[src/rtl/sram_mem_controller_pkg.sv]
// Shared encodings and widths for the word-to-halfword SRAM controller.
package sram_mem_controller_pkg;
  localparam int          CPU_DATA_W     = 32;
  localparam int          SRAM_DATA_W    = 16;
  localparam int          SRAM_ADDR_W    = 18;
  localparam logic [31:0] SRAM_BASE_ADDR = 32'd1024;
  localparam logic        ENABLE         = 1'b1;
  localparam logic        DISABLE        = 1'b0;

  typedef enum logic [1:0] {
    SRAM_IDLE,
    SRAM_LOW,
    SRAM_HIGH,
    SRAM_DONE
  } sram_state_t;

  // Width of a counter that must hold values 0..n.
  function automatic int cnt_width(input int n);
    return (n < 1) ? 1 : $clog2(n + 1);
  endfunction
endpackage

[src/rtl/sram_wait_counter.sv]
// Loadable down-counter; zero flags the final cycle of a half-access phase.
module sram_wait_counter #(
  parameter int W = 1
) (
  input  logic         clk,
  input  logic         rst,
  input  logic         load,
  input  logic [W-1:0] load_val,
  output logic         zero
);
  logic [W-1:0] cnt;

  always_ff @(posedge clk or posedge rst) begin
    if (rst)             cnt <= '0;
    else if (load)       cnt <= load_val;
    else if (cnt != '0)  cnt <= cnt - 1'b1;
  end

  assign zero = (cnt == '0);
endmodule

[src/rtl/sram_mem_controller.sv]
// MEM-stage responder: one 32-bit access split into two 16-bit SRAM accesses,
// holding ready low until the word completes.
module sram_mem_controller
  import sram_mem_controller_pkg::*;
#(
  parameter int DATA_WIDTH      = CPU_DATA_W,
  parameter int SRAM_DATA_WIDTH = SRAM_DATA_W,
  parameter int SRAM_ADDR_WIDTH = SRAM_ADDR_W,
  parameter int BASE_ADDR       = int'(SRAM_BASE_ADDR),
  parameter int WAIT_CYCLES     = 1
) (
  input  logic                       clk,
  input  logic                       rst,
  input  logic                       mem_read,
  input  logic                       mem_write,
  input  logic [31:0]                address,
  input  logic [DATA_WIDTH-1:0]      write_data,
  output logic                       ready,
  output logic [DATA_WIDTH-1:0]      read_data,
  output logic [SRAM_ADDR_WIDTH-1:0] sram_addr,
  output logic [SRAM_DATA_WIDTH-1:0] sram_dq_out,
  output logic                       sram_dq_oe,
  input  logic [SRAM_DATA_WIDTH-1:0] sram_dq_in,
  output logic                       sram_we_n
);
  localparam int          CW        = cnt_width(WAIT_CYCLES);
  localparam logic [CW-1:0] WAIT_LOAD = CW'(WAIT_CYCLES);

  sram_state_t state, next_state;

  logic                       req, accept, cnt_zero, phase_load;
  logic [31:0]                diff;
  logic [SRAM_ADDR_WIDTH-2:0] offset_q, cur_off;
  logic [DATA_WIDTH-1:0]      wdata_q, cur_wd;
  logic                       is_wr_q, cur_wr;
  logic [SRAM_ADDR_WIDTH-1:0] addr_d;
  logic [SRAM_DATA_WIDTH-1:0] dq_d;
  logic                       oe_d, we_n_d;
  logic                       unused_diff;

  assign req    = mem_read | mem_write;
  assign accept = (state == SRAM_IDLE) && req;
  assign ready  = ((state == SRAM_IDLE) && !req) || (state == SRAM_DONE);

  // Word offset into SRAM; byte-lane bits and bits beyond the SRAM range drop out.
  assign diff        = address - 32'(BASE_ADDR);
  assign unused_diff = ^{diff[31:SRAM_ADDR_WIDTH+1], diff[1:0]};

  // Output registers load from next_state, so the request is used directly on the accept edge.
  assign cur_off = accept ? diff[SRAM_ADDR_WIDTH:2]       : offset_q;
  assign cur_wd  = accept ? write_data                    : wdata_q;
  assign cur_wr  = accept ? (mem_write & ~mem_read)       : is_wr_q;

  always_ff @(posedge clk or posedge rst) begin
    if (rst) begin
      offset_q <= '0;
      wdata_q  <= '0;
      is_wr_q  <= 1'b0;
    end else if (accept) begin
      offset_q <= cur_off;
      wdata_q  <= cur_wd;
      is_wr_q  <= cur_wr;
    end
  end

  assign phase_load = ((state == SRAM_IDLE) && (next_state == SRAM_LOW)) ||
                      ((state == SRAM_LOW)  && (next_state == SRAM_HIGH));

  sram_wait_counter #(.W(CW)) u_wait (
    .clk      (clk),
    .rst      (rst),
    .load     (phase_load),
    .load_val (WAIT_LOAD),
    .zero     (cnt_zero)
  );

  always_ff @(posedge clk or posedge rst) begin
    if (rst) state <= SRAM_IDLE;
    else     state <= next_state;
  end

  always_comb begin
    next_state = state;
    case (state)
      SRAM_IDLE: if (req)      next_state = SRAM_LOW;
      SRAM_LOW:  if (cnt_zero) next_state = SRAM_HIGH;
      SRAM_HIGH: if (cnt_zero) next_state = SRAM_DONE;
      default:                 next_state = SRAM_IDLE;
    endcase
  end

  always_comb begin
    addr_d = sram_addr;
    dq_d   = sram_dq_out;
    oe_d   = DISABLE;
    we_n_d = 1'b1;
    case (next_state)
      SRAM_LOW: begin
        addr_d = {cur_off, 1'b0};
        if (cur_wr) begin
          dq_d   = cur_wd[SRAM_DATA_WIDTH-1:0];
          oe_d   = ENABLE;
          we_n_d = 1'b0;
        end
      end
      SRAM_HIGH: begin
        addr_d = {cur_off, 1'b1};
        if (cur_wr) begin
          dq_d   = cur_wd[DATA_WIDTH-1:SRAM_DATA_WIDTH];
          oe_d   = ENABLE;
          we_n_d = 1'b0;
        end
      end
      default: ;
    endcase
  end

  always_ff @(posedge clk or posedge rst) begin
    if (rst) begin
      sram_addr   <= '0;
      sram_dq_out <= '0;
      sram_dq_oe  <= 1'b0;
      sram_we_n   <= 1'b1;
    end else begin
      sram_addr   <= addr_d;
      sram_dq_out <= dq_d;
      sram_dq_oe  <= oe_d;
      sram_we_n   <= we_n_d;
    end
  end

  // Capture each half on the last cycle of its phase.
  always_ff @(posedge clk or posedge rst) begin
    if (rst) begin
      read_data <= '0;
    end else if (cnt_zero && !is_wr_q) begin
      if (state == SRAM_LOW)  read_data[SRAM_DATA_WIDTH-1:0]          <= sram_dq_in;
      if (state == SRAM_HIGH) read_data[DATA_WIDTH-1:SRAM_DATA_WIDTH] <= sram_dq_in;
    end
  end
endmodule

[config.mk]
export PLATFORM = ihp-sg13g2
export DESIGN_NAME = sram_mem_controller
export DESIGN_NICKNAME = d
export VERILOG_FILES = /design/src/rtl/sram_mem_controller_pkg.sv /design/src/rtl/sram_wait_counter.sv /design/src/rtl/sram_mem_controller.sv
export SDC_FILE = /design/constraint.sdc
export NUM_CORES = 1
export LEC_CHECK = 0
export BUFFER_PORTS_ARGS = -buffer_cell sg13g2_buf_4
export CORE_UTILIZATION = 50
export CTS_BUF_LIST = sg13g2_buf_16
export DETAILED_ROUTE_END_ITERATION = 6
export PLACE_DENSITY = 0.86
export REMOVE_ABC_BUFFERS = 1
export SLEW_MARGIN = 30
export SYNTH_ARGS = -nofsm -noshare
export SYNTH_HDL_FRONTEND = slang
export SYNTH_SLANG_ARGS = --single-unit
[constraint.sdc]
create_clock -name clk -period 2.8 [get_ports clk]
set_clock_uncertainty 0.15 [all_clocks]
set_input_delay 0 -clock clk [delete_from_list [all_inputs] [get_ports clk]]
set_output_delay 0 -clock clk [all_outputs]
set_load 0.01 [all_outputs]
# Yosys cells after proc, flatten, opt, wreduce, memory -nomap -nowiden
# Cells that the tools add are included.
[word_totals] output_inout_bits=69 wordCells=56 in_bits=84 regBits=121
[op_classes] eq_ne=7 add_sub_neg=2 muxes=17 n_bitwise=4 reduce_logical=15
[op_table] op="one-hot mux 18 bit (2 select lines)" count=1
[op_table] op="2-to-1 mux 16 bit" count=2
[op_table] op="2-to-1 mux 32 bit" count=1
[op_table] op="one-hot mux 16 bit (2 select lines)" count=1
[op_table] op="subtractor 19 x 11 -> 19 bit, second input constant" count=1
[op_table] op="2-to-1 mux 17 bit" count=1
[op_table] op="2-to-1 mux 1 bit" count=7
[op_table] op="equality test 2 bit, second input constant" count=3
[op_table] op="2-to-1 mux 2 bit" count=3
[op_table] op="one-hot mux 2 bit (3 select lines)" count=1
[op_table] op="logical AND 1 bit" count=5
[op_table] op="equality test 2 x 1 -> 1 bit, second input constant" count=2
[op_table] op="inequality test 2 bit, second input constant" count=2
[op_table] op="AND reduction 2 bit" count=2
[op_table] op="AND reduction 3 bit" count=1
[op_table] op="zero test 1 bit" count=2
[op_table] op="zero test 2 bit" count=1
[op_table] op="logical OR 1 bit" count=2
[op_table] op="inverter 1 bit" count=2
[op_table] op="nonzero test 2 bit" count=1
[op_table] op="OR reduction 2 bit" count=1
[op_table] op="bitwise AND 1 bit" count=1
[op_table] op="OR 1 bit" count=1
[op_table] op="subtractor 1 bit, second input constant" count=1

# Depth between registers and ports, before layout
# Gate-level depths: netlist of run 1.
[logic_depth] ltp_word=7 depth_mapped=8 depth_no_buf=4

# Hierarchy
# Synthesis of run 1 repeated with hierarchy kept, for this count alone.
[hier_totals] cells_unflattened=453 area_unflattened_um2=9717.2
[modules_own_cells] mod="sram_mem_controller" cells_per_inst=449 area_each_um2=9648.2 instances=1 seq_area_each_um2=5878.7
[modules_own_cells] mod="sram_wait_counter" cells_per_inst=4 area_each_um2=68.9 instances=1 seq_area_each_um2=49.0

# Least setup slack after synthesis of run 1
# OpenSTA, ideal clock, no wires.
[synth_path] path_type="register to register" from="register state[1]" to="register sram_addr[10]" required_time_ns=2.528 path_stages_with_launch=8 setup_time_ns=0.122 path_slack_ns=1.590 period_less_slack_ns=1.210 path_buffers=3 t_arrival_ns=0.938 path_cell_list="dfrbpq_1 -> buf_16 -> or2_1 -> buf_4 -> nor2_2 -> buf_8 -> mux2_2 -> mux2_1"
[synth_via] elab_chain_cells=4 elab_cells_between_ends=13 classes_between="eq/ne: 4; mux: 6; reduce/logical: 3"
[synth_rtl] element="start, declared" line="sram_mem_controller.sv:29" text="sram_state_t state, next_state;"
[synth_rtl] element="start signal, assigned" line="sram_mem_controller.sv:79" text="else state <= next_state;"
[synth_rtl] element="equality test 2 bit (tied with other cells)" line="sram_mem_controller.sv:84" text="case (state)"
[synth_rtl] element="one-hot mux 2 bit (3 select lines) / logical AND 1 bit (equally long branches)" line="sram_mem_controller.sv:84, sram_mem_controller.sv:42"
[synth_rtl] element="equality test 2 x 1 -> 1 bit (tied with other cells)" line="sram_mem_controller.sv:97" text="case (next_state)"
[synth_rtl] element="nonzero test 2 bit (no line) / one-hot mux 18 bit (2 select lines) (equally long branches)"
[synth_rtl] element="end signal, assigned" line="sram_mem_controller.sv:125" text="sram_addr <= addr_d;"
[synth_rtl] element="end, declared" line="sram_mem_controller.sv:20" text="output logic [SRAM_ADDR_WIDTH-1:0] sram_addr,"
# Parallel ways exist; a longest one is shown, timed or not. The select of a mux whose other input is x is not followed.
# A chain may end at the register's enable or synchronous reset.

# Worst setup path after layout of run 1
[layout_path] from="register state[1]" to="register offset_q[15]"
[layout_via] elab_chain_cells=3
[layout_rtl] element="zero test 2 bit (*)" line="sram_mem_controller.sv:42" text="assign accept = (state == SRAM_IDLE) && req;"
[layout_rtl] element="logical AND 1 bit (*)" line="sram_mem_controller.sv:42"
[layout_rtl] element="2-to-1 mux 17 bit" line="sram_mem_controller.sv:50" text="assign cur_off = accept ? diff[SRAM_ADDR_WIDTH:2] : offset_q;"
[layout_rtl] element="end signal, assigned" line="sram_mem_controller.sv:60" text="offset_q <= cur_off;"
[layout_rtl] element="end, declared" line="sram_mem_controller.sv:33" text="logic [SRAM_ADDR_WIDTH-2:0] offset_q, cur_off;"
# Mark *: on every way between the ends. The rest lies on a longest branch, timed or not.

==> impl_metrics.csv, run 1 <==
group,metric,value,unit
run_status,status,"finished with violations",
run_status,violations,"max-fanout violations",
floorplan,start_util,52.0,%
floorplan,ios,153,
clocking,htree_levels,5,
clocking,clkSinkCount,121,
worst_setup_path,cpMostUsedCell,"buf_1",
sta,period_minus_slack,1860,ps
clocking,cts_buffer_depth,3,
detailed_routing,wl_metal3,9050,µm
global_routing,first_global_vias,4745,
yosys,synthMuxAreaShare,11.4,%
worst_setup_path,r2r_slack,940,ps
yosys,yosysWarningCount,1,
worst_setup_path,crit_type,"flop to flop",
yosys,synth_comb_area_leader,"multiplexers",
floorplan,rows,36,
yosys,avgSynthCellArea,22.0,µm²
worst_setup_path,worstPathArrival,1860,ps
clocking,root_buffer,"buf_16",
yosys,yosysMostFrequentCell,"dfrbpq_1",
cells_and_area,final_core_util,79.3,%
min_path,worstHoldStart,"write_data[25]",
yosys,yosys.area_share.simple,10.6,%
clocking,cts_resized,0,
global_routing,grt_first_pass_wirelength,36200,µm
yosys,synth_compound_area_share,9.11,%
worst_setup_path,r2r-start,"state[1]$_DFF_PP0_",
floorplan,design.core.area,0.0191,mm²
place,place_ws,1180,ps
floorplan,die_h,176,µm
sta,finalSetupViolCount,0,
yosys,synth_seq_area_share,59.6,%
detailed_routing,firstDrtPassIters,4,
detailed_routing,vias,4579,
worst_setup_path,rr_endpoint,"offset_q[15]$_DFFE_PP0P_",
min_path,hp-class,"input pin to flop",
yosys,yosys-top-cells-area,"dfrbpq_1 60%, mux2_1 8.8%, o21ai_1 4.4%, buf_8 3.8%, nand3_1 3.0%",
global_routing,grt_overflow,0,
worst_setup_path,crit_slowest_cell,"dlygate4sd3_1",
yosys,synth-main-ff-cell,"dfrbpq_1",
sta,hold_violations,0,
cells_and_area,nets,825,
clocking,clk_pin_slew,20,ps
floorplan,die_area,0.0310,mm²
power_and_ir_drop,p_leak,447,nW
detailed_routing,wl,24000,µm
floorplan,die_w,176,µm
yosys,syn_inst,453,
cells_and_area,area_growth_syn_to_layout,52.5,%
power_and_ir_drop,power_density,639,mW/mm²
worst_setup_path,slowest_delay,400,ps
place,routabilityCongestion,0.531,
sta,slew_headroom,79.2,%
floorplan,taps,0,
place,place.detailed.hpwl,15200,µm
yosys,synth_cell_types,31,
clocking,postCtsSetupRepairBufs,0,
detailed_routing,viasPerCell,6.14,
sta,tightest_slew,521,ps
worst_setup_path,cp_data_required_time,2800,ps
clocking,cts_buffers,49,
sta,max_freq,537,MHz
detailed_routing,top_layer_used,"Metal4",
worst_setup_path,worst-path-buf-inv,4,
worst_setup_path,cp-end-kind,"flop",
yosys,synthXorXnorAreaFrac,0.875,%
yosys,synthTopCellsByCount,"121 x dfrbpq_1, 48 x mux2_1, 48 x o21ai_1",
cells_and_area,diodes,0,
sta,hold_ws,106,ps
detailed_routing,drtIter0Drc,352,
worst_setup_path,crit_chain,"buf_1, nor2_2, buf_1, nand2_2, buf_1, a22oi_1, dlygate4sd3_1",
global_routing,grt_max_degree,17,
yosys,synth_area_leader_cell,"dfrbpq_1",
yosys,netlist_area,0.00995,mm²
min_path,holdPathEnd,"wdata_q[25]$_DFFE_PP0P_",
sta,setup_tns,0,ps
clocking,cts_tree,"built",
detailed_routing,dr_wl_metal4,796,µm
worst_setup_path,worstSetupStartpoint,"state[1]$_DFF_PP0_",
run,drv_cap,0,
global_routing,grt_usage,10.4,%
global_routing,antenna_found_initial,0,
worst_setup_path,crit_fanout,8,
yosys,ys_ff_latch,121,
sta,timing.final.crit_share,66.5,%
worst_setup_path,startpoint_type,"flop",
min_path,hold-path-cell-count,4,
clocking,clk_latency,280,ps
detailed_routing,wl_metal2,14200,µm
power_and_ir_drop,ir_worst_vdd,14.4,mV
detailed_routing,ant_nets,0,
sta,fin_ws,939,ps
place,port_buffers,137,
worst_setup_path,reg2reg_depth,7,
cells_and_area,drive_above_1_share,27.5,%
sta,slew_violations,0,
sta,rsz0062_at_grt,"no",
detailed_routing,wl_per_cell,32.2,µm
yosys,yosys.area.top_type_share,59.6,%
detailed_routing,drc,0,
worst_setup_path,crit_family,"buffers and inverters",
sta,drv_fanout,1,
-- how the worst max path moves through the flow --
stage	slack, ps	cells after the start	end
finish	940	7	offset_q[15]$_DFFE_PP0P_
global placement	1240	8	sram_dq_out[2]$_DFFE_PP0P_
floorplan	370	1	is_wr_q$_DFFE_PP0P_
detailed placement	1180	7	wdata_q[30]$_DFFE_PP0P_
global route	760	7	offset_q[15]$_DFFE_PP0P_
CTS	960	7	offset_q[15]$_DFFE_PP0P_
-- worst min-delay path: stages --
cell and delay, ps:
dlygate4sd3_1 360, buf_4 70, nand2_1 30, o21ai_1 40
-- routing by layer --
metal	vias to the layer above	GRT usage (%)
Metal1	2262	-
Metal2	2184	29.7
Metal3	133	13.6
Metal4	0	0.277
Metal5	-	0
-- registers in the layout (all words and copies together), names as in the netlist --
register	flops
is_wr_q	1
offset_q	17
read_data	32
sram_addr	18
sram_dq_oe	1
sram_dq_out	16
sram_we_n	1
state	2
u_wait.cnt	1
wdata_q	32
-- power breakdown --
part	switching (mW)	internal [mW]
clock	0.838	2.54
sequential	0.274	3.55
combinational	1.15	1.35
total	2.27	7.43
-- cell type report --
| class | count | area (µm²) |
|---|---|---|
| sequential | 121 | 5930 |
| multi-input combinational | 270 | 3180 |
| timing repair buffer | 273 | 3670 |
| clock inverter | 7 | 38.1 |
| clock buffer | 49 | 2220 |
| fill | 597 | 3960 |
| inverter | 26 | 142 |
-- layout by cell type, fill, tap and decap left out, types with 18 or more instances in the layout --
master           n
a22oi_1         18
buf_1           59
buf_16          49
buf_4          137
dfrbpq_1       121
dlygate4sd3_1   77
inv_1           33
mux2_1          48
nand2_1         40
nand3_1         33
o21ai_1         48
-- repair_timing --
| action | CTS | global route |
|---|---|---|
| hold buffers | 77 | 0 |
| endpoints found under the hold margin | 116 | 0 |
| endpoints found under the setup margin | 0 | 0 |
-- cells by family (layout without fill, tap and decap cells) --
logic type | count (synthesis) | in the layout
multiplexers | 61 | 61
buffers and inverters | 62 | 355
XOR/XNOR | 6 | 6
flip-flops | 121 | 121
AO/OA/AOI/OAI | 89 | 89
AND/OR/NAND/NOR | 114 | 114
-- through the flow --
| step | power (mW) | cells | instance area [µm²] |
|---|---|---|---|
| floorplan | 5.05 | 417 | 9250 |
| global placement | 6.01 | 613 | 11700 |
| detailed placement | 6.12 | 613 | 11700 |
| CTS | 9.64 | 746 | 15200 |
| global route | 10.1 | 746 | 15200 |
| finish | 9.70 | 746 | 15200 |
Note: power is estimated with default switching activity, not from simulation.
==> run 2, diff against run 1 <==
--- a/config.mk
+++ b/config.mk
@@ -5,11 +5,12 @@
 export SDC_FILE = /design/constraint.sdc
 export NUM_CORES = 1
 export LEC_CHECK = 0
+export ABC_AREA = 1
 export BUFFER_PORTS_ARGS = -buffer_cell sg13g2_buf_4
-export CORE_UTILIZATION = 50
+export CORE_UTILIZATION = 47
 export CTS_BUF_LIST = sg13g2_buf_16
 export DETAILED_ROUTE_END_ITERATION = 6
-export PLACE_DENSITY = 0.86
+export PLACE_DENSITY = 0.87
 export REMOVE_ABC_BUFFERS = 1
 export SLEW_MARGIN = 30
 export SYNTH_ARGS = -nofsm -noshare
==> constraint.sdc (replaced) <==
create_clock -name clk -period 1.55 [get_ports clk]
set_clock_uncertainty 0.15 [all_clocks]
set_input_delay 0 -clock clk [delete_from_list [all_inputs] [get_ports clk]]
set_output_delay 0 -clock clk [all_outputs]
set_load 0.01 [all_outputs]
==> impl_metrics.csv, run 2 <==
group,metric,value,unit
worst_setup_path,cp_data_required_time,1560,ps
cells_and_area,area_growth_syn_to_layout,63.6,%
cells_and_area,reg.largest.list,"read_data (32), wdata_q (32), sram_addr (18)",
clocking,clk_pin_slew,20,ps
sta,max_freq,665,MHz
yosys,syn_inst,459,
place,place.detailed.hpwl,13600,µm
min_path,hp-class,"input pin to flop",
run,drv_cap,0,
worst_setup_path,crit_chain,"dlygate4sd3_1, buf_4, inv_2, nand2_1, nand2_2, buf_2, buf_1, buf_2, mux2_1, o21ai_1, o21ai_1",
floorplan,rows,36,
yosys,synth_cell_types,26,
clocking,cts_buffer_depth,3,
yosys,ys_ff_latch,121,
detailed_routing,ant_nets,0,
clocking,cts_tree,"built",
clocking,cts_buffers,49,
floorplan,die_h,174,µm
cells_and_area,final_common_cell,"buf_4",
yosys,synth_area_leader_cell,"dfrbpq_1",
yosys,synth-main-ff-cell,"dfrbpq_1",
cells_and_area,final_core_util,78.6,%
yosys,synthTopCellsByCount,"121 x dfrbpq_1, 85 x o21ai_1, 83 x nand2_1",
worst_setup_path,worstPathArrival,1510,ps
floorplan,design.core.area,0.0188,mm²
floorplan,die_area,0.0302,mm²
detailed_routing,vias,4442,
cells_and_area,final_cell_mix,"145 x buf_4, 120 x dfrbpq_1, 85 x o21ai_1",
sta,period_minus_slack,1500,ps
worst_setup_path,startpoint_type,"input pin",
yosys,yosys.area.top_type_share,65.6,%
global_routing,grt_max_degree,17,
worst_setup_path,slowest_delay,380,ps
sta,rsz0062_at_grt,"yes",
worst_setup_path,crit_slowest_cell,"dlygate4sd3_1",
place,placed_cell_area,0.0113,mm²
yosys,avgSynthCellArea,19.7,µm²
floorplan,ios,153,
cells_and_area,drive_above_1_share,28.3,%
place,dp_cells,630,
cells_and_area,layout.cells.non_filler,761,
global_routing,first_global_vias,4594,
clocking,root_buffer,"buf_16",
place,routabilityCongestion,0.557,
global_routing,grt_usage,10.1,%
power_and_ir_drop,p_leak,451,nW
clocking,htree_levels,5,
detailed_routing,wl_per_cell,29.5,µm
yosys,yosysWarningCount,1,
global_routing,grt_overflow,0,
detailed_routing,firstDrtPassIters,4,
yosys,netlist_area,0.00903,mm²
detailed_routing,viasPerCell,5.84,
detailed_routing,drc,0,
sta,hold_ws,-2.22,ps
detailed_routing,wl_metal3,8480,µm
detailed_routing,wl,22500,µm
detailed_routing,dr_wl_metal4,1210,µm
cells_and_area,nets,840,
cells_and_area,diodes,0,
sta,tightest_slew,250,ps
global_routing,antenna_found_initial,0,
yosys,yosys-top-cells-area,"dfrbpq_1 66%, o21ai_1 8.5%, mux2_1 7.6%, nand2_1 6.7%, inv_1 3.0%",
floorplan,die_w,174,µm
run_status,status,"finished with violations",
sta,drv_fanout,1,
yosys,synth_seq_area_share,65.6,%
floorplan,taps,0,
place,port_buffers,137,
power_and_ir_drop,power.total,17.6,mW
detailed_routing,drtIter0Drc,275,
sta,slew_headroom,90.0,%
sta,finalSetupViolCount,0,
global_routing,grt_first_pass_wirelength,34300,µm
worst_setup_path,cp-end-kind,"flop",
power_and_ir_drop,power_density,1190,mW/mm²
cells_and_area,design_area,0.0148,mm²
clocking,clk_latency,280,ps
power_and_ir_drop,ir_worst_vdd,18.7,mV
sta,timing.final.crit_share,97.0,%
worst_setup_path,crit_fanout,6,
sta,hold_violations,1,
sta,slew_violations,0,
run_status,violations,"negative hold slack, max-fanout violations",
floorplan,start_util,48.0,%
detailed_routing,wl_metal2,12700,µm
worst_setup_path,crit_type,"input pin to flop",
clocking,clkSinkCount,121,
yosys,yosysMostFrequentCell,"dfrbpq_1",
[run 2: what timing repair did]
item / CTS / global route
setup buffers: 0 / 4
resized for setup: 1 / 11
hold endpoints to repair: 116 / 0
endpoints found under the setup margin: 1 / 30
pin swaps: 1 / 2
hold buffers: 71 / 0
gates cloned: 0 / 0
[run 2: cells by family (layout without fill, tap and decap cells)]
logic type / after synthesis / in the layout / share of synthesized area, %
AOI/OAI and AO/OA: 96 / 96 / 9.84
xor gates and xnor gates: 2 / 2 / 0.321
buffers and inverters: 75 / 377 / 5.50
DFF: 121 / 121 / 65.6
muxes: 38 / 38 / 7.63
and+or+nand+nor: 127 / 127 / 11.1
[run 2: path summary, 6_finish.rpt]
kind,endpoint,cells past startpoint,from,slack [ps]
min reg2reg,sram_dq_out[6]$_DFFE_PP0P_,2,sram_dq_out[6]$_DFFE_PP0P_,140
max in group asynchronous,sram_addr[13]$_DFFE_PP0P_,5,rst,400
min,offset_q[13]$_DFFE_PP0P_,6,mem_write,-2
max reg2reg,sram_dq_out[7]$_DFFE_PP0P_,10,state[0]$_DFF_PP0_,60
max,sram_dq_out[8]$_DFFE_PP0P_,11,mem_read,50
min in group asynchronous,sram_addr[7]$_DFFE_PP0P_,3,rst,370
[run 2: critical path, delay by kind of cell]
family | cells | cell delay (ps)
buf+inv | 6 | 980
mux | 1 | 200
compound gates | 2 | 180
simple gates | 2 | 140
[run 2: metrics by stage]
| stage | setup slack [ps] | setup TNS, ps |
|---|---|---|
| finish | 46.0 | 0 |
| CTS | 26.2 | 0 |
| detailed placement | 41.1 | 0 |
| floorplan | -1810 | -191110 |
| global route | -17.9 | -24.6 |
| global placement | 99.0 | 0 |
[run 2: final cells by class]
class	count	area, µm²
clock buffer	49	2220
clock inverter	7	38.1
fill	597	4030
inverter	51	285
multi-input combinational	263	2620
sequential	121	5930
timing repair buffer	270	3690
[run 2: layer usage]
layer   up-vias  global-route usage [%]  part of all wire, %
Metal1     2187                       -                    -
Metal2     2074                    28.4                   57
Metal3      179                    13.5                   38
Metal4        2                   0.418                  5.4
Metal5        -                       0                 0.14
[run 2: power breakdown]
group | switching (mW) | internal (mW)
registers | 0.499 | 6.46
logic | 2.24 | 2.35
clock network | 1.47 | 4.58
==> run 3, diff against run 2 <==
--- a/config.mk
+++ b/config.mk
@@ -7,6 +7,7 @@
 export LEC_CHECK = 0
 export ABC_AREA = 1
 export BUFFER_PORTS_ARGS = -buffer_cell sg13g2_buf_4
+export CORE_ASPECT_RATIO = 0.9
 export CORE_UTILIZATION = 47
 export CTS_BUF_LIST = sg13g2_buf_16
 export DETAILED_ROUTE_END_ITERATION = 6
==> impl_metrics.csv, run 3 (synthesis gave the netlist of run 2 again) <==
group,metric,value,unit
global_routing,antenna_found_initial,0,
global_routing,grt_usage,10.7,%
min_path,hp-class,"flop to flop",
clocking,cts_tree,"built",
clocking,cts_buffers,49,
global_routing,grt_overflow,0,
floorplan,die_w,181,µm
clocking,clk_latency,280,ps
power_and_ir_drop,ir_worst_vdd,19.2,mV
detailed_routing,vias,4529,
clocking,clkSinkCount,121,
detailed_routing,drtIter0Drc,344,
sta,slew_headroom,90.0,%
detailed_routing,drc,0,
worst_setup_path,cp_data_required_time,1560,ps
worst_setup_path,crit_chain,"dlygate4sd3_1, buf_4, nor2_2, nand4_1, buf_2, buf_1, nand2_1, nor2b_2, a21oi_2, dlygate4sd3_1",
run_status,violations,"max-fanout violations",
sta,max_freq,664,MHz
cells_and_area,nets,848,
floorplan,start_util,48.3,%
worst_setup_path,cp-end-kind,"flop",
run_status,status,"finished with violations",
run,drv_cap,0,
floorplan,die_area,0.0302,mm²
cells_and_area,area_growth_syn_to_layout,64.9,%
cells_and_area,final_common_cell,"buf_4",
place,place.detailed.hpwl,13900,µm
worst_setup_path,startpoint_type,"input pin",
power_and_ir_drop,power_density,1200,mW/mm²
place,routabilityCongestion,0.581,
worst_setup_path,crit_type,"input pin to flop",
sta,tightest_slew,251,ps
floorplan,design.core.area,0.0187,mm²
sta,slew_violations,0,
sta,hold_ws,140,ps
global_routing,first_global_vias,4704,
sta,finalSetupViolCount,0,
sta,drv_fanout,1,
sta,timing.final.crit_share,97.2,%
floorplan,ios,153,
worst_setup_path,crit_family,"buffers and inverters",
worst_setup_path,r2r_slack,80,ps
worst_setup_path,worstPathArrival,1510,ps
cells_and_area,final_cell_mix,"144 x buf_4, 119 x dfrbpq_1, 85 x o21ai_1",
place,port_buffers,137,
clocking,clk_pin_slew,20,ps
floorplan,die_h,167,µm
power_and_ir_drop,p_leak,437,nW
worst_setup_path,crit_fanout,4,
worst_setup_path,cpMostUsedCell,"dlygate4sd3_1",
worst_setup_path,crit_slowest_cell,"dlygate4sd3_1",
worst_setup_path,slowest_delay,390,ps
detailed_routing,ant_nets,0,
clocking,cts_buffer_depth,3,
floorplan,rows,34,
detailed_routing,wl,23900,µm
clocking,htree_levels,5,
detailed_routing,wl_per_cell,31.1,µm
sta,hold_violations,0,
global_routing,grt_first_pass_wirelength,36300,µm
cells_and_area,final_core_util,79.7,%
global_routing,grt_max_degree,17,
detailed_routing,viasPerCell,5.89,
cells_and_area,diodes,0,
sta,period_minus_slack,1510,ps
clocking,root_buffer,"buf_16",
cells_and_area,reg.largest.list,"read_data (32), wdata_q (32), sram_addr (18)",
cells_and_area,drive_above_1_share,30.2,%
floorplan,taps,0,
detailed_routing,firstDrtPassIters,4,
worst_setup_path,worst-path-buf-inv,5,
run 3: through the flow:
step	worst slack (ps)	instances	setup TNS [ps]	total power, mW	area (µm²)
final	43.8	769	0	17.9	14900
after floorplan	-1810	435	-191110	9.18	8820
after CTS	20.5	763	0	17.6	14800
after global routing	-14.9	769	-29.2	18.6	14900
after detailed placement	8.75	634	0	11.2	11300
after global placement	92.3	634	0	11.0	11300
run 3: final timing paths:
path                                        startpoint                     endpoint  depth (start not counted)
min reg2reg                sram_dq_out[10]$_DFFE_PP0P_  sram_dq_out[10]$_DFFE_PP0P_                          2
min                        sram_dq_out[10]$_DFFE_PP0P_  sram_dq_out[10]$_DFFE_PP0P_                          2
max                                        address[10]     offset_q[13]$_DFFE_PP0P_                         10
min in group asynchronous                          rst     read_data[7]$_DFFE_PP0P_                          3
max in group asynchronous                          rst       wdata_q[6]$_DFFE_PP0P_                          5
max reg2reg                         state[0]$_DFF_PP0_    sram_addr[11]$_DFFE_PP0P_                          9
run 3: area by class of cell:
class                   instances  area [µm²]
clock inverters                 7        38.1
fillers                       584        3800
multi-input cells             263        2640
inverters                      51         287
repair buffers                278        3780
clock buffers                  49        2220
flip-flops and latches        121        5930
run 3: repair_timing:
action / 4_1_cts / 5_1_grt
setup endpoints to repair: 18 / 33
hold buffers: 70 / 0
pin swaps: 1 / 3
endpoints found under the hold margin: 117 / 0
setup buffers: 3 / 6
gates resized for setup: 5 / 18
run 3: tightest hold or removal path: stages (launching register included):
cell	delay (ps)
dfrbpq_1	170
nand2_1	40
o21ai_1	40
run 3: per-layer routing:
metal	routed length (µm)	GRT usage, %	part of all wire [%]
Metal3	9340	14.7	39
Metal2	13200	29.7	55
Metal4	1380	0.311	5.8
Metal5	0	0	0
run 3: power breakdown:
group	total (mW)	internal, mW	switching, mW
logic	4.76	2.46	2.30
clock network	6.11	4.58	1.53
registers	7.00	6.46	0.537
